`src/rtl/sddr_pkg.sv`:
```
// Shared constants, state encoding and helpers for the DDR3 power-up sequencer.
// SDDR_INIT_ZQCL_EN adds the ZQ calibration states to the state set.
package sddr_pkg;

    localparam logic [15:0] SDDR_REG_RESET = 16'h0000;
    localparam logic [15:0] SDDR_REG_CMD   = 16'h0004;
    localparam logic [15:0] SDDR_REG_ADDR  = 16'h0008;

    localparam logic [3:0] SDDR_CMD_MRS  = 4'b0000;
    localparam logic [3:0] SDDR_CMD_ZQCL = 4'b0110;
    localparam logic [3:0] SDDR_CMD_NOP  = 4'b0111;

    localparam int SDDR_RST_RESETN_BIT     = 0;
    localparam int SDDR_RST_CLK_EN_BIT     = 1;
    localparam int SDDR_RST_BYPASS_OFF_BIT = 3;
    localparam int SDDR_RST_ODT_BIT        = 4;
    localparam int SDDR_RST_CKE_BIT        = 5;

    localparam logic [31:0] SDDR_RST_LO_WORD = 32'h0;
    localparam logic [31:0] SDDR_RST_HI_WORD =
        32'((1 << SDDR_RST_RESETN_BIT) | (1 << SDDR_RST_CLK_EN_BIT));
    localparam logic [31:0] SDDR_CKE_WORD =
        SDDR_RST_HI_WORD | 32'(1 << SDDR_RST_CKE_BIT);
    localparam logic [31:0] SDDR_FIN_WORD =
        SDDR_CKE_WORD | 32'(1 << SDDR_RST_BYPASS_OFF_BIT);

    localparam logic [15:0] SDDR_ZQ_ADDR_A10 = 16'h0400;

    typedef enum logic [3:0] {
        ST_IDLE     = 4'd0,
        ST_RST_LO   = 4'd1,
        ST_WAIT_RST = 4'd2,
        ST_RST_HI   = 4'd3,
        ST_WAIT_CKE = 4'd4,
        ST_CKE_ON   = 4'd5,
        ST_WAIT_XPR = 4'd6,
        ST_MRS_ADDR = 4'd7,
        ST_MRS_CMD  = 4'd8,
        ST_WAIT_MRD = 4'd9,
`ifdef SDDR_INIT_ZQCL_EN
        ST_ZQ_ADDR  = 4'd10,
        ST_ZQ_CMD   = 4'd11,
        ST_WAIT_ZQ  = 4'd12,
`endif
        ST_FINISH   = 4'd13,
        ST_DONE     = 4'd14
    } init_state_t;

    function automatic logic is_write_state(init_state_t s);
        return s inside {ST_RST_LO, ST_RST_HI, ST_CKE_ON,
                         ST_MRS_ADDR, ST_MRS_CMD,
`ifdef SDDR_INIT_ZQCL_EN
                         ST_ZQ_ADDR, ST_ZQ_CMD,
`endif
                         ST_FINISH};
    endfunction

    function automatic logic is_wait_state(init_state_t s);
        return s inside {ST_WAIT_RST, ST_WAIT_CKE,
`ifdef SDDR_INIT_ZQCL_EN
                         ST_WAIT_ZQ,
`endif
                         ST_WAIT_XPR, ST_WAIT_MRD};
    endfunction

    // JEDEC load order is MR2, MR3, MR1, MR0
    function automatic logic [2:0] mr_bank(logic [1:0] idx);
        logic [2:0] ba;
        case (idx)
            2'd0:    ba = 3'd2;
            2'd1:    ba = 3'd3;
            2'd2:    ba = 3'd1;
            default: ba = 3'd0;
        endcase
        return ba;
    endfunction

endpackage

```
`src/rtl/sddr_init_seq_if.sv`:
```
// Register-write bus between a requester and the DDR controller ctrl_cmd port.
// master drives the request, slave returns the ack.
interface sddr_init_seq_if;

    logic        valid;
    logic [15:0] address;
    logic [31:0] data;
    logic        write;
    logic        ack;

    modport master (
        output valid,
        output address,
        output data,
        output write,
        input  ack
    );

    modport slave (
        input  valid,
        input  address,
        input  data,
        input  write,
        output ack
    );

endinterface

```
`src/rtl/sddr_init_seq_wait_timer.sv`:
```
// Loadable down-counter shared by all WAIT_* states of the init sequencer.
// Counts down to zero and holds there until reloaded.
module sddr_wait_timer #(
    parameter int WAIT_BITS = 17
) (
    input  logic                 clk_i,
    input  logic                 rst_i,
    input  logic                 load_i,
    input  logic [WAIT_BITS-1:0] load_val_i,
    output logic [WAIT_BITS-1:0] value_o,
    output logic                 expired_o
);

    logic [WAIT_BITS-1:0] cnt_q;
    logic [WAIT_BITS-1:0] cnt_d;

    always_comb begin
        cnt_d = cnt_q;
        if (load_i) begin
            cnt_d = load_val_i;
        end else if (cnt_q != '0) begin
            cnt_d = cnt_q - WAIT_BITS'(1);
        end
    end

    always_ff @(posedge clk_i or posedge rst_i) begin
        if (rst_i) begin
            cnt_q <= '0;
        end else begin
            cnt_q <= cnt_d;
        end
    end

    assign value_o   = cnt_q;
    assign expired_o = (cnt_q == '0);

endmodule

```
`src/rtl/sddr_init_seq.sv`:
```
// DDR3 power-up sequencer owning the controller register port while busy.
// Define SDDR_INIT_ZQCL_EN to issue ZQCL and wait tZQinit before finishing.
module sddr_init_seq
    import sddr_pkg::*;
#(
    parameter int          WAIT_BITS    = 17,
    parameter int          T_RESET_CYC  = 20000,
    parameter int          T_CKE_CYC    = 50000,
    parameter int          T_XPR_CYC    = 27,
    parameter int          T_MRD_CYC    = 4,
    parameter int          T_ZQINIT_CYC = 512,
    parameter logic [15:0] MR0          = 16'h0520,
    parameter logic [15:0] MR1          = 16'h0004,
    parameter logic [15:0] MR2          = 16'h0000,
    parameter logic [15:0] MR3          = 16'h0000,
    parameter logic        ODT_EN_FINAL = 1'b0
) (
    input  logic           cpu_clock_i,
    input  logic           reset_i,
    input  logic           start_i,
    output logic           busy_o,
    output logic           done_o,
    sddr_init_seq_if.slave  cpu_cmd,
    sddr_init_seq_if.master ctrl_cmd
);

    localparam logic [31:0] FIN_WORD =
        SDDR_FIN_WORD | (32'(ODT_EN_FINAL) << SDDR_RST_ODT_BIT);

    init_state_t state_q, state_d;
    logic [2:0]  mr_cnt_q, mr_cnt_d;
    logic        seq_valid_q, seq_valid_d;
    logic        seq_write_q, seq_write_d;
    logic [15:0] seq_addr_q, seq_addr_d;
    logic [31:0] seq_data_q, seq_data_d;

    logic                 tmr_load;
    logic [WAIT_BITS-1:0] tmr_val;
    logic [WAIT_BITS-1:0] tmr_value;
    logic                 tmr_expired;
    logic                 wait_done;
    logic                 ack;

    function automatic logic [31:0] mrs_word(logic [1:0] idx);
        logic [2:0]  ba;
        logic [15:0] mr;
        ba = mr_bank(idx);
        case (ba)
            3'd0:    mr = MR0;
            3'd1:    mr = MR1;
            3'd2:    mr = MR2;
            default: mr = MR3;
        endcase
        return {ba, 13'b0, mr};
    endfunction

    assign ack       = ctrl_cmd.ack;
    assign wait_done = tmr_expired | (tmr_value == WAIT_BITS'(1));

    always_comb begin
        state_d  = state_q;
        mr_cnt_d = mr_cnt_q;
        unique case (state_q)
            ST_IDLE, ST_DONE: begin
                if (start_i) begin
                    state_d  = ST_RST_LO;
                    mr_cnt_d = 3'd0;
                end
            end
            ST_RST_LO:   if (ack) state_d = ST_WAIT_RST;
            ST_WAIT_RST: if (wait_done) state_d = ST_RST_HI;
            ST_RST_HI:   if (ack) state_d = ST_WAIT_CKE;
            ST_WAIT_CKE: if (wait_done) state_d = ST_CKE_ON;
            ST_CKE_ON:   if (ack) state_d = ST_WAIT_XPR;
            ST_WAIT_XPR: if (wait_done) state_d = ST_MRS_ADDR;
            ST_MRS_ADDR: if (ack) state_d = ST_MRS_CMD;
            ST_MRS_CMD: begin
                if (ack) begin
                    state_d  = ST_WAIT_MRD;
                    mr_cnt_d = mr_cnt_q + 3'd1;
                end
            end
            ST_WAIT_MRD: begin
                if (wait_done) begin
                    if (mr_cnt_q == 3'd4) begin
`ifdef SDDR_INIT_ZQCL_EN
                        state_d = ST_ZQ_ADDR;
`else
                        state_d = ST_FINISH;
`endif
                    end else begin
                        state_d = ST_MRS_ADDR;
                    end
                end
            end
`ifdef SDDR_INIT_ZQCL_EN
            ST_ZQ_ADDR:  if (ack) state_d = ST_ZQ_CMD;
            ST_ZQ_CMD:   if (ack) state_d = ST_WAIT_ZQ;
            ST_WAIT_ZQ:  if (wait_done) state_d = ST_FINISH;
`endif
            ST_FINISH:   if (ack) state_d = ST_DONE;
            default:     state_d = ST_IDLE;
        endcase
    end

    // Bus registers follow the state being entered, so a write is on the
    // port for the whole time its state is held.
    always_comb begin
        seq_valid_d = is_write_state(state_d);
        seq_write_d = is_write_state(state_d);
        seq_addr_d  = seq_addr_q;
        seq_data_d  = seq_data_q;
        case (state_d)
            ST_RST_LO: begin
                seq_addr_d = SDDR_REG_RESET;
                seq_data_d = SDDR_RST_LO_WORD;
            end
            ST_RST_HI: begin
                seq_addr_d = SDDR_REG_RESET;
                seq_data_d = SDDR_RST_HI_WORD;
            end
            ST_CKE_ON: begin
                seq_addr_d = SDDR_REG_RESET;
                seq_data_d = SDDR_CKE_WORD;
            end
            ST_MRS_ADDR: begin
                seq_addr_d = SDDR_REG_ADDR;
                seq_data_d = mrs_word(mr_cnt_q[1:0]);
            end
            ST_MRS_CMD: begin
                seq_addr_d = SDDR_REG_CMD;
                seq_data_d = {28'b0, SDDR_CMD_MRS};
            end
`ifdef SDDR_INIT_ZQCL_EN
            ST_ZQ_ADDR: begin
                seq_addr_d = SDDR_REG_ADDR;
                seq_data_d = {16'b0, SDDR_ZQ_ADDR_A10};
            end
            ST_ZQ_CMD: begin
                seq_addr_d = SDDR_REG_CMD;
                seq_data_d = {28'b0, SDDR_CMD_ZQCL};
            end
`endif
            ST_FINISH: begin
                seq_addr_d = SDDR_REG_RESET;
                seq_data_d = FIN_WORD;
            end
            default: ;
        endcase
    end

    assign tmr_load = (state_d != state_q) && is_wait_state(state_d);

    always_comb begin
        case (state_d)
            ST_WAIT_RST: tmr_val = WAIT_BITS'(T_RESET_CYC);
            ST_WAIT_CKE: tmr_val = WAIT_BITS'(T_CKE_CYC);
            ST_WAIT_XPR: tmr_val = WAIT_BITS'(T_XPR_CYC);
            ST_WAIT_MRD: tmr_val = WAIT_BITS'(T_MRD_CYC);
            default:     tmr_val = WAIT_BITS'(T_ZQINIT_CYC);
        endcase
    end

    sddr_wait_timer #(
        .WAIT_BITS (WAIT_BITS)
    ) u_timer (
        .clk_i      (cpu_clock_i),
        .rst_i      (reset_i),
        .load_i     (tmr_load),
        .load_val_i (tmr_val),
        .value_o    (tmr_value),
        .expired_o  (tmr_expired)
    );

    always_ff @(posedge cpu_clock_i or posedge reset_i) begin
        if (reset_i) begin
            state_q     <= ST_IDLE;
            mr_cnt_q    <= 3'd0;
            seq_valid_q <= 1'b0;
            seq_write_q <= 1'b0;
            seq_addr_q  <= 16'h0;
            seq_data_q  <= 32'h0;
        end else begin
            state_q     <= state_d;
            mr_cnt_q    <= mr_cnt_d;
            seq_valid_q <= seq_valid_d;
            seq_write_q <= seq_write_d;
            seq_addr_q  <= seq_addr_d;
            seq_data_q  <= seq_data_d;
        end
    end

    assign busy_o = !(state_q inside {ST_IDLE, ST_DONE});
    assign done_o = (state_q == ST_DONE);

    assign ctrl_cmd.valid   = busy_o ? seq_valid_q : cpu_cmd.valid;
    assign ctrl_cmd.address = busy_o ? seq_addr_q  : cpu_cmd.address;
    assign ctrl_cmd.data    = busy_o ? seq_data_q  : cpu_cmd.data;
    assign ctrl_cmd.write   = busy_o ? seq_write_q : cpu_cmd.write;
    assign cpu_cmd.ack      = busy_o ? 1'b0 : ctrl_cmd.ack;

endmodule

```
`src/flat_wrapper.sv`:
```
// flat-port wrapper written by rule: the top's interface ports become plain ports
module sddr_init_seq_flat import sddr_pkg::*;
#(
    parameter int          WAIT_BITS    = 17,
    parameter int          T_RESET_CYC  = 20000,
    parameter int          T_CKE_CYC    = 50000,
    parameter int          T_XPR_CYC    = 27,
    parameter int          T_MRD_CYC    = 4,
    parameter int          T_ZQINIT_CYC = 512,
    parameter logic [15:0] MR0          = 16'h0520,
    parameter logic [15:0] MR1          = 16'h0004,
    parameter logic [15:0] MR2          = 16'h0000,
    parameter logic [15:0] MR3          = 16'h0000,
    parameter logic        ODT_EN_FINAL = 1'b0
)
  (cpu_clock_i, reset_i, start_i, busy_o, done_o, cpu_cmd_valid, cpu_cmd_address, cpu_cmd_data, cpu_cmd_write, cpu_cmd_ack, ctrl_cmd_valid, ctrl_cmd_address, ctrl_cmd_data, ctrl_cmd_write, ctrl_cmd_ack);
  sddr_init_seq_if cpu_cmd_i ();
  sddr_init_seq_if ctrl_cmd_i ();
  input  logic cpu_clock_i;
  input  logic reset_i;
  input  logic start_i;
  output logic busy_o;
  output logic done_o;
  input wire logic [$bits(cpu_cmd_i.valid)-1:0] cpu_cmd_valid;
  input wire logic [$bits(cpu_cmd_i.address)-1:0] cpu_cmd_address;
  input wire logic [$bits(cpu_cmd_i.data)-1:0] cpu_cmd_data;
  input wire logic [$bits(cpu_cmd_i.write)-1:0] cpu_cmd_write;
  output wire logic [$bits(cpu_cmd_i.ack)-1:0] cpu_cmd_ack;
  output wire logic [$bits(ctrl_cmd_i.valid)-1:0] ctrl_cmd_valid;
  output wire logic [$bits(ctrl_cmd_i.address)-1:0] ctrl_cmd_address;
  output wire logic [$bits(ctrl_cmd_i.data)-1:0] ctrl_cmd_data;
  output wire logic [$bits(ctrl_cmd_i.write)-1:0] ctrl_cmd_write;
  input wire logic [$bits(ctrl_cmd_i.ack)-1:0] ctrl_cmd_ack;
  assign cpu_cmd_i.valid = cpu_cmd_valid;
  assign cpu_cmd_i.address = cpu_cmd_address;
  assign cpu_cmd_i.data = cpu_cmd_data;
  assign cpu_cmd_i.write = cpu_cmd_write;
  assign cpu_cmd_ack = cpu_cmd_i.ack;
  assign ctrl_cmd_valid = ctrl_cmd_i.valid;
  assign ctrl_cmd_address = ctrl_cmd_i.address;
  assign ctrl_cmd_data = ctrl_cmd_i.data;
  assign ctrl_cmd_write = ctrl_cmd_i.write;
  assign ctrl_cmd_i.ack = ctrl_cmd_ack;
  sddr_init_seq #(.WAIT_BITS(WAIT_BITS), .T_RESET_CYC(T_RESET_CYC), .T_CKE_CYC(T_CKE_CYC), .T_XPR_CYC(T_XPR_CYC), .T_MRD_CYC(T_MRD_CYC), .T_ZQINIT_CYC(T_ZQINIT_CYC), .MR0(MR0), .MR1(MR1), .MR2(MR2), .MR3(MR3), .ODT_EN_FINAL(ODT_EN_FINAL)) u_core (.cpu_clock_i(cpu_clock_i), .reset_i(reset_i), .start_i(start_i), .busy_o(busy_o), .done_o(done_o), .cpu_cmd(cpu_cmd_i), .ctrl_cmd(ctrl_cmd_i));
endmodule
```
`config.mk`:
```
export PLATFORM = asap7
export DESIGN_NAME = sddr_init_seq_flat
export DESIGN_NICKNAME = d
export VERILOG_FILES = /design/src/rtl/sddr_pkg.sv /design/src/rtl/sddr_init_seq_if.sv /design/src/rtl/sddr_init_seq_wait_timer.sv /design/src/rtl/sddr_init_seq.sv /design/src/flat_wrapper.sv
export SDC_FILE = /design/constraint.sdc
export NUM_CORES = 1
export LEC_CHECK = 0
export ABC_CLOCK_PERIOD_IN_PS = 353
export BUFFER_PORTS_ARGS = -buffer_cell BUFx2_ASAP7_75t_R
export CORE_UTILIZATION = 52
export CORNER = BC
export DETAILED_ROUTE_END_ITERATION = 10
export PLACE_DENSITY_LB_ADDON = 0.05
export SYNTH_ARGS = -nofsm -noshare
export SYNTH_HDL_FRONTEND = slang
export SYNTH_SLANG_ARGS = --single-unit
```
`constraint.sdc`:
```
# times in ps, capacitances in fF
create_clock -name cpu_clock_i -period 353 [get_ports cpu_clock_i]
set_clock_uncertainty 20 [all_clocks]
set_input_delay 17.65 -clock cpu_clock_i [delete_from_list [all_inputs] [get_ports cpu_clock_i]]
set_output_delay 17.65 -clock cpu_clock_i [all_outputs]
set_load 0.5 [all_outputs]
```
`asap7_excerpts/config.mk`:
```
# Some lines of asap7/config.mk
# The design's config.mk overrides what is set with ?=.
export DONT_USE_CELLS          = *x1p*_ASAP7* *xp*_ASAP7*
export DONT_USE_CELLS          += SDF* ICG*
export MIN_ROUTING_LAYER       ?= M2
export MIN_CLK_ROUTING_LAYER   ?= M4
export MAX_ROUTING_LAYER       ?= M7
```
`asap7_excerpts/tech.lef`:
```
# Some lines of asap7/lef/asap7_tech_1x_201209.lef
LAYER M1
  TYPE ROUTING ;
  DIRECTION VERTICAL ;
  PITCH 0.036 ;
  WIDTH 0.018 ;
END M1
LAYER M2
  TYPE ROUTING ;
  DIRECTION HORIZONTAL ;
  WIDTH 0.018 ;
  PITCH 0.045 0.036 ;
END M2
LAYER M3
  TYPE ROUTING ;
  DIRECTION VERTICAL ;
  PITCH 0.036 ;
  WIDTH 0.018 ;
END M3
LAYER M4
  TYPE ROUTING ;
  DIRECTION HORIZONTAL ;
  PITCH 0.048 ;
  WIDTH 0.024 ;
END M4
LAYER M5
  TYPE ROUTING ;
  DIRECTION VERTICAL ;
  PITCH 0.048 ;
  WIDTH 0.024 ;
END M5
LAYER M6
  TYPE ROUTING ;
  DIRECTION HORIZONTAL ;
  PITCH 0.064 ;
  WIDTH 0.032 ;
END M6
LAYER M7
  TYPE ROUTING ;
  DIRECTION VERTICAL ;
  PITCH 0.064 ;
  WIDTH 0.032 ;
  TYPE ROUTING ;
  DIRECTION VERTICAL ;
END M7
# Some lines of asap7/lef/asap7sc7p5t_28_R_1x_220121a.lef
SITE asap7sc7p5t
  CLASS CORE ;
  SIZE 0.054 BY 0.270 ;
END asap7sc7p5t
```
`asap7_excerpts/setRC.tcl`:
```
# Some lines of asap7/setRC.tcl
# kohm/um and fF/um, for estimates until the routed wires are extracted.
set_layer_rc -layer M2 -resistance 4.62311E-02 -capacitance 1.84542E-01
set_layer_rc -layer M3 -resistance 3.63251E-02 -capacitance 1.53955E-01
set_layer_rc -layer M4 -resistance 2.03083E-02 -capacitance 1.89434E-01
set_layer_rc -layer M5 -resistance 1.93005E-02 -capacitance 1.71593E-01
set_layer_rc -layer M6 -resistance 1.18619E-02 -capacitance 1.76146E-01
set_layer_rc -layer M7 -resistance 1.25311E-02 -capacitance 1.47030E-01
set_wire_rc -signal -resistance 3.23151E-02 -capacitance 1.73323E-01
set_wire_rc -clock -resistance 5.13971E-02 -capacitance 1.44549E-01
```
`asap7_excerpts/cells.lib`:
```
/* An excerpt, not the whole library; the values are those that the flow read. It holds, for a
   selection of cell families, the type with the most instances after synthesis of the first run. It
   also covers part of the worst setup path after synthesis of the first run. Delay tables are given
   for some arcs of that path, cut to the rows and columns near its slews and loads. Where several
   tables fit an arc's edges, the slowest sets its delay; tables that set no delay on this path are
   left out. Further tables are examples, with their first few index points only. All files have the
   units and conditions of the first. Other cells, attributes and tables are omitted. */
/* asap7/lib/NLDM/asap7sc7p5t_AO_RVT_FF_nldm_211120.lib.gz */
library (asap7sc7p5t_AO_RVT_FF_nldm_211120) {
  delay_model : table_lookup;
  capacitive_load_unit (1,ff);
  leakage_power_unit : "1pW";
  time_unit : "1ps";
  voltage_unit : "1V";
  nom_temperature : 0;
  nom_voltage : 0.77;
  operating_conditions (PVT_0P77V_0C) {
    process : 1;
    temperature : 0;
    voltage : 0.77;
  }
  lu_table_template (delay_template_7x7_x1) {
    variable_1 : input_net_transition;
    variable_2 : total_output_net_capacitance;
  }
  cell (AO21x1_ASAP7_75t_R) {
    area : 0.08748;
    leakage_power () {
      value : 82.0151;
    }
    pin (Y) {
      direction : output;
      function : "(A1 * A2) + (B)";
      max_capacitance : 46.08;
    }
    pin (A1) {
      direction : input;
      capacitance : 0.620008;
    }
    pin (A2) {
      direction : input;
      capacitance : 0.634173;
    }
    pin (B) {
      direction : input;
      capacitance : 0.634463;
    }
  }
  cell (AO22x2_ASAP7_75t_R) {
    area : 0.1458;
    pin (Y) {
      direction : output;
      function : "(A1 * A2) + (B1 * B2)";
      max_capacitance : 92.16;
      timing () {
        related_pin : "A2";
        timing_sense : positive_unate;
        timing_type : combinational;
        when : "(A1 * !B1 * B2)";
        cell_fall (delay_template_7x7_x1) {
          index_1 ("10, 20");
          index_2 ("1.44, 2.88, 5.76");
          values ( \
            "19.7787, 22.2858, 26.4425", \
            "22.0403, 24.5384, 28.6781" \
          );
        }
      }
    }
    pin (A1) {
      direction : input;
      capacitance : 0.572704;
    }
    pin (A2) {
      direction : input;
      capacitance : 0.622443;
    }
    pin (B1) {
      direction : input;
      capacitance : 0.609381;
    }
    pin (B2) {
      direction : input;
      capacitance : 0.648766;
    }
  }
}
/* asap7/lib/NLDM/asap7sc7p5t_INVBUF_RVT_FF_nldm_220122.lib.gz */
library (asap7sc7p5t_INVBUF_RVT_FF_nldm_211120) {
  lu_table_template (delay_template_7x7_x1) {
    variable_1 : input_net_transition;
    variable_2 : total_output_net_capacitance;
  }
  cell (BUFx6f_ASAP7_75t_R) {
    area : 0.1458;
    pin (Y) {
      direction : output;
      function : "A";
      max_capacitance : 184.32;
      timing () {
        related_pin : "A";
        timing_sense : positive_unate;
        timing_type : combinational;
        cell_fall (delay_template_7x7_x1) {
          index_1 ("5, 10, 20");
          index_2 ("5.76, 11.52, 23.04");
          values ( \
            "13.293, 16.0337, 20.8956", \
            "14.9841, 17.745, 22.5971", \
            "18.0847, 20.795, 25.6444" \
          );
        }
      }
    }
    pin (A) {
      direction : input;
      capacitance : 1.33316;
    }
  }
  cell (INVx1_ASAP7_75t_R) {
    area : 0.04374;
    leakage_power () {
      value : 32.6162;
    }
    pin (Y) {
      direction : output;
      function : "!A";
      max_capacitance : 46.08;
    }
    pin (A) {
      direction : input;
      capacitance : 0.683716;
    }
  }
}
/* asap7/lib/NLDM/asap7sc7p5t_OA_RVT_FF_nldm_211120.lib.gz */
library (asap7sc7p5t_OA_RVT_FF_nldm_211120) {
  lu_table_template (delay_template_7x7_x1) {
    variable_1 : input_net_transition;
    variable_2 : total_output_net_capacitance;
  }
  cell (OA21x2_ASAP7_75t_R) {
    area : 0.10206;
    pin (Y) {
      direction : output;
      function : "(A1 * B) + (A2 * B)";
      max_capacitance : 92.16;
      timing () {
        related_pin : "B";
        timing_sense : positive_unate;
        timing_type : combinational;
        when : "(A1 * !A2)";
        cell_rise (delay_template_7x7_x1) {
          index_1 ("5, 10, 20, 40");
          index_2 ("1.44, 2.88");
          values ( \
            "16.2206, 18.7715", \
            "17.1387, 19.688", \
            "18.9316, 21.4773", \
            "21.713, 24.3251" \
          );
        }
      }
    }
    pin (A1) {
      direction : input;
      capacitance : 0.618357;
    }
    pin (A2) {
      direction : input;
      capacitance : 0.64849;
    }
    pin (B) {
      direction : input;
      capacitance : 0.636321;
    }
  }
}
/* asap7/lib/NLDM/asap7sc7p5t_SIMPLE_RVT_FF_nldm_211120.lib.gz */
library (asap7sc7p5t_SIMPLE_RVT_FF_nldm_250407) {
  lu_table_template (delay_template_7x7) {
    variable_1 : input_net_transition;
    variable_2 : total_output_net_capacitance;
  }
  power_lut_template (power_template_7x7) {
    variable_1 : input_transition_time;
    variable_2 : total_output_net_capacitance;
  }
  cell (AND2x2_ASAP7_75t_R) {
    area : 0.08748;
    cell_leakage_power : 91.3895;
    leakage_power () {
      value : 91.3895;
    }
    pin (Y) {
      direction : output;
      function : "(A * B)";
      max_capacitance : 92.16;
      internal_power () {
        related_pin : "B";
        rise_power (power_template_7x7) {
          index_1 ("5, 10, 20");
          index_2 ("1.44, 2.88");
          values ( \
            "0.577474, 0.596758", \
            "0.568742, 0.585598", \
            "0.557753, 0.568179" \
          );
        }
      }
    }
    pin (A) {
      direction : input;
      capacitance : 0.565527;
    }
    pin (B) {
      direction : input;
      capacitance : 0.577011;
    }
  }
  cell (NAND2x2_ASAP7_75t_R) {
    area : 0.1458;
    pin (Y) {
      direction : output;
      function : "(!A) + (!B)";
      max_capacitance : 92.16;
      timing () {
        related_pin : "A";
        timing_sense : negative_unate;
        timing_type : combinational;
        cell_rise (delay_template_7x7) {
          index_1 ("10, 20, 40");
          index_2 ("2.88, 5.76");
          values ( \
            "11.3785, 15.3199", \
            "14.6549, 18.7669", \
            "19.5022, 24.8643" \
          );
        }
      }
    }
    pin (A) {
      direction : input;
      capacitance : 2.09909;
    }
    pin (B) {
      direction : input;
      capacitance : 2.22176;
    }
  }
}
/* asap7/lib/NLDM/asap7sc7p5t_SEQ_RVT_FF_nldm_220123.lib */
library (asap7sc7p5t_SEQ_RVT_FF_nldm_220123) {
  power_lut_template (passive_power_template_7x1) {
    variable_1 : input_transition_time;
  }
  cell (DFFASRHQNx1_ASAP7_75t_R) {
    area : 0.37908;
    leakage_power () {
      value : 190.671;
    }
    pin (QN) {
      direction : output;
      function : "IQN";
      max_capacitance : 46.08;
    }
    pin (CLK) {
      direction : input;
      capacitance : 0.503152;
      internal_power () {
        when : "(!D * !RESETN * !SETN * !QN)";
        rise_power (passive_power_template_7x1) {
          index_1 ("5, 10");
          values ( \
            "0.3345, 0.32966" \
          );
        }
      }
    }
    pin (D) {
      direction : input;
      capacitance : 0.623429;
    }
    pin (RESETN) {
      direction : input;
      capacitance : 0.802909;
    }
    pin (SETN) {
      direction : input;
      capacitance : 1.16446;
    }
    ff (IQN,IQNN) {
      clear : "!SETN";
      clocked_on : "CLK";
      next_state : "!D";
      preset : "!RESETN";
    }
  }
}
```
Use of the excerpt's cells after synthesis of the first run
- instances and area (library cell ; count ; total area (um^2)):
    AND2x2 ; 70 ; 6.124
    DFFASRHQNx1 ; 34 ; 12.889
    AO21x1 ; 34 ; 2.974
    INVx1 ; 23 ; 1.006
    OA21x2 ; 12 ; 1.225
    BUFx6f ; 4 ; 0.583
    AO22x2 ; 1 ; 0.146
    NAND2x2 ; 1 ; 0.146
    other types (33) ; 120 ; 13.618
    all cells ; 299 ; 38.710

Cell delays on the worst setup path before layout of the first run
No wires, ideal clock.
- path kind: reg2reg
- clock arrival at the launching flip-flop: 0.0 ps
- arcs (library cell ; timing arc ; edges ; slew at the input (ps) ; fanout ; load (fF) ; cell delay (ps)):
    DFFASRHQNx1 ; CLK to QN ; rise to fall ; 0.0 ; 5 ; 3.56 ; 47.5
    BUFx2 ; A to Y ; fall to fall ; 30.1 ; 10 ; 6.93 ; 28.1
    AO31x2 ; A2 to Y ; fall to fall ; 20.6 ; 6 ; 4.02 ; 21.1
    AO22x2 ; A2 to Y ; fall to fall ; 13.3 ; 1 ; 1.24 ; 20.2
    AOI21x1 ; B to Y ; fall to rise ; 7.9 ; 8 ; 7.25 ; 25.2
    INVx4 ; A to Y ; rise to fall ; 46.6 ; 7 ; 5.11 ; 12.4
    AO211x2 ; C to Y ; fall to fall ; 15.8 ; 1 ; 0.49 ; 17.4
    AO32x1 ; B1 to Y ; fall to fall ; 5.5 ; 1 ; 1.33 ; 22.6
    BUFx6f ; A to Y ; fall to fall ; 11.6 ; 10 ; 8.32 ; 16.7
    NAND2x2 ; A to Y ; fall to rise ; 10.5 ; 3 ; 2.98 ; 11.7
    BUFx6f ; A to Y ; rise to rise ; 14.6 ; 10 ; 8.05 ; 16.8
    OA21x2 ; B to Y ; rise to rise ; 11.6 ; 1 ; 0.62 ; 16.0
- arrival time: 255.6 ps
- data required time: 318.3 ps
- slack: 62.7 ps

==> results of run 1 <==
-- logic make-up (layout without fill, tap and decap cells) --
| group | count (synthesis) | after routing |
|---|---|---|
| other | 1 | 34 |
| AOI/OAI and AO/OA | 67 | 67 |
| xor gates and xnor gates | 16 | 16 |
| DFF | 34 | 34 |
| and+or+nand+nor | 140 | 140 |
| buffers and inverters | 41 | 152 |
-- report_power, final --
part           switching, uW  total [uW]  internal (uW)
Sequential              56.5         247            190
Combinational            363         835            472
Clock                   56.1        80.9           24.8
Total                    476        1160            687
-- cell type report --
type | count | area, um^2
multi-input combinational | 223 | 23.1
fill | 422 | 22.0
sequential | 34 | 12.9
timing repair buffer | 117 | 8.63
tap | 62 | 1.81
tie | 34 | 1.49
inverter | 27 | 1.27
clock buffer | 5 | 0.365
clock inverter | 3 | 0.248
-- cell usage after synthesis (5+ instances only) --
| cell | number |
|---|---|
| OA21x2 | 12 |
| XNOR2x2 | 15 |
| AND3x1 | 22 |
| INVx1 | 23 |
| AND2x2 | 70 |
| BUFx2 | 8 |
| AND4x1 | 7 |
| DFFASRHQNx1 | 34 |
| AO21x1 | 34 |
| NOR2x1 | 11 |
| AND2x4 | 5 |
| AO32x1 | 5 |
| OR3x1 | 8 |
-- routing by layer --
layer | vias up | routed length [um] | track usage (%)
M7 | - | 0 | 0
M6 | 0 | 0 | 0
M5 | 0 | 37 | 3.32
M4 | 50 | 99 | 2.94
M3 | 191 | 367 | 16.2
M2 | 1636 | 329 | 21.0
M1 | 1259 | - | -
-- per-stage QoR --
stage                     setup slack [ps]  power, uW
after floorplan                       62.7        958
after CTS                             24.8       1160
after global routing                  12.2       1210
after detailed placement              39.8       1080
after global placement                41.4       1080
final                                 23.1       1160
-- state kept, by name, indices dropped and copies added (netlist names) --
name                    cells
u_core.state_q              4
u_core.seq_addr_q           2
u_core.u_timer.value_o     17
u_core.seq_data_q           7
u_core.seq_valid_q          1
u_core.mr_cnt_q             3
-- worst paths after layout --
path / start / end / slack [ps] / depth (start not counted)
min in group asynchronous: reset_i / u_core.u_timer.value_o[13] / 9 / 2
setup reg to reg: u_core.state_q[0] / u_core.u_timer.value_o[8] / 35 / 10
setup / recovery: u_core.state_q[3] / ctrl_cmd_address[3] / 23 / 7
max in group asynchronous: reset_i / u_core.seq_data_q[5] / 273 / 2
hold / removal: start_i / u_core.mr_cnt_q[2] / 1 / 5
hold reg to reg: u_core.u_timer.value_o[16] / u_core.u_timer.value_o[16] / 27 / 2
-- worst reg2reg max path: stages, from the launching register on --
cell and delay [ps]:
DFFASRHQNx1 63, INVx1 33, AND4x1 33, AND3x1 27, NOR3x2 18, INVx2 16
OR3x1 14, AO32x1 27, BUFx3 22, OA21x2 18, OA21x2 15
==> flow_metrics.tcl, run 1 <==
set metrics [dict create \
    die-height_um 10.6 \
    cts_hold_buf 4 \
    mostFrequentLayoutCells "BUFx2 (115), AND2x2 (70), AO21x1 (34), DFFASRHQNx1 (34), TIEHIx1 (34)" \
    start_kind "flip-flop" \
    synth_compound_area_share_pct 18.2 \
    fin_crit_sh_pct 93.4 \
    max_freq_mhz 3030 \
    viasPerCell 6.21 \
    holdWs_ps 1.08 \
    numCtsBuffers 5 \
    yosysUniqueCellTypes 41 \
    critical_path.top_delay_family "buffers and inverters" \
    setup_viol 0 \
    critical_path_buf_inv_count 4 \
    relSlewSlack_pct 33.9 \
    coreArea_um2 71.9 \
    async_reset_ff_share_pct 100 \
    yosys.area.top_type_share_pct 33.3 \
    yosysSeqAreaShare_pct 33.3 \
    antenna_left 0 \
    layout-drive-gt1-share_pct 54.9 \
    synth_top_cell_by_area "DFFASRHQNx1" \
    dpl_cell_area_um2 48.9 \
    n_antenna_cell 0 \
    tns_ps 0 \
    run_status "finished, final reports clean" \
    tightestPinTransition_ps 212 \
    synth_fa_ha_area_share_pct 0 \
    synth-xor-area-share_pct 6.63 \
    ys.flop_type "DFFASRHQNx1" \
    clk_pin_slew_worst_paths_ps 28 \
    final_common_cell "BUFx2" \
    start_util_pct 53.9 \
    final_cells 505 \
    grt_pass1_vias 2805 \
    final_hold_viol_count 0 \
    syn_area_um2 38.7 \
    first_pass_iters 3 \
    critPathSlowestCell "DFFASRHQNx1" \
    final_nets 496 \
    power.leakage_uw 0.0298 \
    wl_um 833 \
    num_vias 3136 \
    synth_warnings 1 \
    numPortBuffers 106 \
    syn_area_per_cell_um2 0.129 \
    endpoint_kind "output pin" \
    grt-ovfl-total 0 \
    cts_setup_buffers 0 \
    insertion_delay_ps 40 \
    synth_area_leaders "DFFASRHQNx1 (33%), AND2x2 (16%), AO21x1 (7.7%), XNOR2x2 (6.2%), AND3x1 (5.0%)" \
    synth-simple-area-share_pct 34.9 \
    grt_max_degree 60 \
    required_ps 315 \
    rsz0062_at_grt "false" \
    ios 107 \
    layout_min_cycle_time_ps 330 \
    dp.cells 493 \
    cpPeakStageDelay_ps 58 \
    place_congestion 0.534 \
    rows 31 \
    drt-wirelength-per-cell_um 1.65 \
    cpMostUsedCell "BUFx3" \
    synth_seq_cells 34 \
    cts_tree "built" \
    slew_violations 0 \
    post_cts_resized 0 \
    dieArea_um2 113 \
    synth_cells 299 \
    path_class "reg2out" \
    cp_max_fo 59 \
    clock_path_buffers 2 \
    cts_root_buf "BUFx2" \
    grt_pass1_wl_um 1290 \
    cts_sinks 34 \
    postLayoutCellArea_um2 49.8 \
    path_cells "BUFx3 > AND4x1 > AO31x2 > BUFx3 > INVx1 > AO21x1 > BUFx2" \
    grtUsageTotal_pct 8.84 \
    crit_arrival_ps 292 \
    drc 0 \
    power_density_nw_per_um2 23300 \
    hold_path_class "in2reg" \
    area_growth_pct 28.7 \
    h-tree-depth 2 \
    utilization_pct 69.3 \
    place_hpwl_um 674 \
    maxCapViolations 0 \
    fp.dieW_um 10.6 \
    dr.first_iter.drc_count 45 \
    synth_comb_area_leader "simple AND/OR/NAND/NOR gates" \
    vdd_drop_max_uv 5850 \
]
(Power assumes the default switching activity.)
==> inputs of run 2 (changes only) <==
--- a/config.mk
+++ b/config.mk
@@ -6,7 +6,7 @@
 export NUM_CORES = 1
 export LEC_CHECK = 0
 export ABC_CLOCK_PERIOD_IN_PS = 353
-export BUFFER_PORTS_ARGS = -buffer_cell BUFx2_ASAP7_75t_R
+export BUFFER_PORTS_ARGS = -buffer_cell BUFx4_ASAP7_75t_R
 export CORE_UTILIZATION = 52
 export CORNER = BC
 export DETAILED_ROUTE_END_ITERATION = 10
==> run 2 against run 1 <==
- global-route usage rose by 0.63 points
- critical path depth did not move
- first-iteration DRC count rose by 33%
- hold slack improved by 7.0 ps
- flip-flop and latch count did not move
- largest power group unchanged
- highest routed layer unchanged
==> flow_metrics.tcl, run 2 (same netlist as run 1, synthesis figures left out) <==
set metrics [dict create \
    crit_arrival_ps 299 \
    fp.dieW_um 10.6 \
    insertion_delay_ps 38 \
    antenna_left 0 \
    highest_layer "M5" \
    internal-power_uw 774 \
    p_comb_share_pct 72.3 \
    fin_crit_sh_pct 95.4 \
    power.leakage_uw 0.0336 \
    rsz0062_at_grt "false" \
    largest_reg_flops 17 \
    place_ws_ps 44.6 \
    holdWs_ps 8.06 \
    first_pass_iters 3 \
    tightestPinTransition_ps 218 \
    start_kind "flip-flop" \
    viasPerCell 6.37 \
    multi_input_area_um2 23.1 \
    grt-ovfl-total 0 \
    drc 0 \
    grt_max_degree 60 \
    slew_violations 0 \
    drt-wirelength-per-cell_um 1.76 \
    setup_viol 0 \
    p_sw_share_pct 38.1 \
    grt_pass1_wl_um 1380 \
    rows 31 \
    max_freq_mhz 2970 \
    cts_setup_buffers 0 \
    cts_sinks 34 \
    wl_um 889 \
    endpoint_kind "output pin" \
    grtUsageTotal_pct 9.46 \
    hold_path_class "in2reg" \
    cts_root_buf "BUFx2" \
    dr.first_iter.drc_count 60 \
    fillCellCount 413 \
    ios 107 \
    utilization_pct 74.0 \
    required_ps 315 \
    die-height_um 10.6 \
    p_switching_uw 477 \
    mostFrequentLayoutCells "BUFx4 (106), AND2x2 (70), AO21x1 (34), DFFASRHQNx1 (34), TIEHIx1 (34)" \
    place_congestion 0.529 \
    setup_ws_ps 16.3 \
    num_vias 3218 \
    final_nets 496 \
    cp_max_fo 59 \
    n_antenna_cell 0 \
    wl_m3_um 415 \
    dieArea_um2 113 \
    p_clk_share_pct 8.3 \
    dr_wl_m4_um 112 \
    maxCapViolations 0 \
    path_class "reg2out" \
    coreArea_um2 71.9 \
    power_density_nw_per_um2 23500 \
    start_util_pct 53.9 \
    final_common_cell "BUFx4" \
    tns_ps 0 \
    clk_pin_slew_worst_paths_ps 23 \
    final_hold_viol_count 0 \
    wl_m2_um 330 \
    seq_area_um2 12.9 \
    layout-drive-gt1-share_pct 54.9 \
    p_seq_share_pct 19.5 \
    cts_tree "built" \
    h-tree-depth 2 \
    area_growth_pct 37.3 \
    numPortBuffers 106 \
    run_status "finished, final reports clean" \
    vdd_drop_max_uv 5780 \
    finalPower_uw 1250 \
    numCtsBuffers 5 \
    clock_path_buffers 2 \
    grt_pass1_vias 2896 \
    relSlewSlack_pct 32.0 \
    layout_min_cycle_time_ps 337 \
    place_hpwl_um 710 \
    post_cts_resized 0 \
]
[run 2: cell types whose count changed in the layout (fill, tap and decap cells not counted), sizes merged]
cell,previous run,this run
BUF,122,125
INV,30,27
[run 2: power by group through the flow]
stage / registers, uW / logic (uW) / clock network, uW
floorplan: 235 / 723 / 0
global placement: 246 / 894 / 0
detailed placement: 247 / 900 / 0
CTS: 243 / 903 / 105
global route: 247 / 937 / 108
finish: 244 / 904 / 103
[run 2: layer usage]
metal | vias up | track usage [%]
M7 | - | 0
M6 | 0 | 0
M5 | 0 | 2.53
M4 | 49 | 3.30
M3 | 226 | 18.7
M2 | 1684 | 21.6
M1 | 1259 | -
[run 2: path summary, 6_finish.rpt]
path                                       startpoint                         end  slack, ps  depth (start not counted)
max                                 u_core.state_q[3]         ctrl_cmd_address[3]         16                          7
min                                           start_i          u_core.mr_cnt_q[2]          8                          5
max reg2reg                         u_core.state_q[3]   u_core.u_timer.value_o[8]         40                         11
min reg2reg                u_core.u_timer.value_o[16]  u_core.u_timer.value_o[16]         25                          2
max in group asynchronous                     reset_i           u_core.state_q[1]        263                          2
min in group asynchronous                     reset_i  u_core.u_timer.value_o[13]         15                          2
[run 2: final cells by class]
type,count,area share (%)
clock buffers,8,1.59
inverters,27,2.39
multi-input cells,223,43.5
flip-flops and latches,34,24.2
well taps,62,3.40
tie cells,34,2.80
repair buffers,117,22.1
[run 2: timing repair]
action,CTS,global route
endpoints found under the hold margin,3,0
hold buffers,4,0
setup endpoints to repair,0,0
[run 2: worst max-delay path, cell delays in order, from the launching register on]
cell and delay [ps]:
DFFASRHQNx1 56, BUFx3 24, AND4x1 24, AO31x2 20
BUFx3 40, INVx1 34, AO21x1 22, BUFx4 18
[run 2: metrics by stage]
stage | instances | cell area [um^2]
after floorplan | 332 | 40.2
after global placement | 493 | 52.0
after detailed placement | 493 | 52.0
after CTS | 505 | 53.2
after global routing | 505 | 53.2
final | 505 | 53.2
==> inputs of run 3 (changes only) <==
--- a/config.mk
+++ b/config.mk
@@ -7,10 +7,12 @@
 export LEC_CHECK = 0
 export ABC_CLOCK_PERIOD_IN_PS = 353
 export BUFFER_PORTS_ARGS = -buffer_cell BUFx4_ASAP7_75t_R
-export CORE_UTILIZATION = 52
+export CORE_UTILIZATION = 53
 export CORNER = BC
 export DETAILED_ROUTE_END_ITERATION = 10
 export PLACE_DENSITY_LB_ADDON = 0.05
 export SYNTH_ARGS = -nofsm -noshare
 export SYNTH_HDL_FRONTEND = slang
+export SYNTH_HIERARCHICAL = 1
+export SYNTH_MINIMUM_KEEP_SIZE = 0
 export SYNTH_SLANG_ARGS = --single-unit
==> run 3 against run 2 <==
- via count grew 13%
- highest routed layer unchanged
- core utilization is 0.86 points higher
- critical path depth is 7 higher
- register-to-register slack worse by 34 ps
- sequential share of layout area down 1.6 points
- setup slack lost 11 ps
- synthesized cell count increased by 11%
- cell count increased by 9.3%
==> flow_metrics.tcl, run 3 <==
set metrics [dict create \
    run_status "finished, final reports clean" \
    worst-r2r-setup-slack_ps 6 \
    setup_ws_ps 5.58 \
    syn_area_um2 41.7 \
    dr.first_iter.drc_count 112 \
    synth_seq_cells 34 \
    required_ps 357 \
    path_class "reg2reg" \
    mostFrequentLayoutCells "BUFx4 (106), AND2x2 (47), DFFASRHQNx1 (34), TIEHIx1 (34), INVx1 (33)" \
    first_pass_iters 3 \
    insertion_delay_ps 37 \
    numCtsBuffers 5 \
    fp.dieW_um 10.9 \
    n_antenna_cell 0 \
    drt-wirelength-per-cell_um 1.77 \
    crit_start "u_core/u_timer/value_o[8]" \
    postLayoutCellArea_um2 56.9 \
    syn_area_per_cell_um2 0.125 \
    critPathSlowestCell "DFFASRHQNx1" \
    yosysMostFrequentCell "AND2x2" \
    viasPerCell 6.61 \
    r2r-start "u_core/u_timer/value_o[8]" \
    maxCapViolations 0 \
    layout_min_cycle_time_ps 347 \
    clk_pin_slew_worst_paths_ps 21 \
    endpoint_kind "flip-flop" \
    numPortBuffers 106 \
    crit_path_end "u_core/u_timer/value_o[2]" \
    max_freq_mhz 2880 \
    cp_max_fo 11 \
    async_reset_ff_share_pct 100 \
    slew_violations 0 \
    critical_path.top_delay_family "simple AND/OR/NAND/NOR gates" \
    path_cells "AND4x2 > AND4x2 > NAND3x2 > INVx2 > AO32x1 > AOI21x1 > AND3x2 > INVx2 > NOR2x1 > OA211x2 > OR2x2 > BUFx3 > NOR2x2 > AO32x1" \
    coreArea_um2 76.0 \
    synth_area_leaders "DFFASRHQNx1 (31%), AND2x2 (9.9%), AO21x1 (6.5%), XNOR2x2 (5.0%), NOR2x1 (3.8%)" \
    final_nets 542 \
    place_hpwl_um 781 \
    setup_viol 0 \
    cpPeakStageDelay_ps 45 \
    dieArea_um2 118 \
    hold_path_class "in2reg" \
    final_common_cell "BUFx4" \
    dp.cells 537 \
    cp.depth 14 \
    cts_root_buf "BUFx2" \
    yosysSeqAreaShare_pct 30.9 \
    critical_path_buf_inv_count 3 \
    yosys.area.top_type_share_pct 30.9 \
    clock_path_buffers 2 \
    relSlewSlack_pct 67.2 \
    layout-drive-gt1-share_pct 52.7 \
    rows 32 \
    fillCellCount 412 \
    wl_um 976 \
    holdWs_ps 2.19 \
    grt_max_degree 39 \
    rr_endpoint "u_core/u_timer/value_o[2]" \
    grt-ovfl-total 0 \
    dpl_cell_area_um2 55.7 \
    grtUsageTotal_pct 9.78 \
    rr_worst_depth 14 \
    synth_warnings 34 \
    final_cells 552 \
    power.leakage_uw 0.0355 \
    ios 107 \
    num_vias 3646 \
    largest_reg_flops 17 \
    fin_crit_sh_pct 98.4 \
    utilization_pct 74.8 \
    synth_top_cell_by_area "DFFASRHQNx1" \
    place_congestion 0.561 \
    grt_pass1_vias 3210 \
    post_cts_resized 0 \
    ys.flop_type "DFFASRHQNx1" \
    drc 0 \
    die-height_um 10.9 \
    cts_sinks 34 \
    vdd_drop_max_uv 5070 \
    start_util_pct 54.8 \
    yosys-top-cells-count "AND2x2 (47), INVx1 (35), DFFASRHQNx1 (34), AO21x1 (31), NOR2x1 (18)" \
    power_density_nw_per_um2 20900 \
    place_ws_ps 8.24 \
    yosysUniqueCellTypes 44 \
    tightestPinTransition_ps 105 \
    antenna_left 0 \
    h-tree-depth 2 \
    final_hold_viol_count 0 \
    area_growth_pct 36.5 \
    crit_arrival_ps 352 \
    cts_tree "built" \
    start_kind "flip-flop" \
    synth_cells 333 \
    grt_pass1_wl_um 1540 \
]
[run 3: layout make-up]
| type | instances | area, um^2 | area share (%) |
|---|---|---|---|
| repair buffers | 134 | 13.3 | 23.3 |
| inverters | 39 | 1.82 | 3.20 |
| clock buffers | 7 | 0.510 | 0.897 |
| multi-input cells | 236 | 24.9 | 43.7 |
| well taps | 64 | 1.87 | 3.28 |
| tie cells | 38 | 1.66 | 2.92 |
| flip-flops and latches | 34 | 12.9 | 22.6 |
[run 3: repair_timing]
item                                   4_1_cts  5_1_grt
setup endpoints to repair                    0        7
hold buffers                                 3        0
endpoints found under the hold margin       36        0
setup buffers                                0        5
[run 3: worst min-delay path by stage]
stage / depth (start not counted) / to / slack, ps / start
finish: 4 / u_core/mr_cnt_q[0] / 2 / start_i
global route: 4 / u_core/mr_cnt_q[0] / 2 / start_i
CTS: 4 / u_core/mr_cnt_q[0] / 0.9 / start_i
detailed placement: 1 / u_core/seq_data_q[5] / 28 / u_core/seq_data_q[5]
global placement: 1 / u_core/seq_data_q[5] / 28 / u_core/seq_data_q[5]
floorplan: 1 / u_core/mr_cnt_q[0] / 6 / reset_i
[run 3: per-layer routing]
layer  wire length, um  track usage (%)  vias to the layer above  share of wire [%]
M6                   0                0                        0                  0
M5                  29             2.26                        0                3.0
M7                   0                0                        -                  0
M1                   -                -                     1404                  -
M3                 443             17.8                      309                 45
M2                 368             24.9                     1884                 38
M4                 134             2.94                       49                 14
[run 3: cell families (layout without fill, tap and decap cells)]
logic type / count (synthesis) / after routing / share of synthesized area (%)
xor+xnor: 13 / 13 / 5.00
buf+inv: 60 / 180 / 9.37
compound gates: 84 / 84 / 22.2
other cells: 3 / 38 / 0.315
simple gates: 139 / 139 / 32.2
flops: 34 / 34 / 30.9
[run 3: per-stage QoR]
step	power (uW)	TNS [ps]
after global placement	1090	0
final	1190	0
after floorplan	909	0
after global routing	1230	-1.59
after CTS	1170	0
after detailed placement	1100	0
[run 3: tightest hold or removal path, cell delays in order]
cell     delay (ps)
BUFx2            10
BUFx4            20
AOI21x1           9
AO21x1           15
[run 3: power breakdown]
| part | internal (uW) | total (uW) | switching, uW |
|---|---|---|---|
| Sequential | 218 | 288 | 69.3 |
| Combinational | 480 | 827 | 347 |
| Clock | 26.3 | 72.2 | 45.8 |
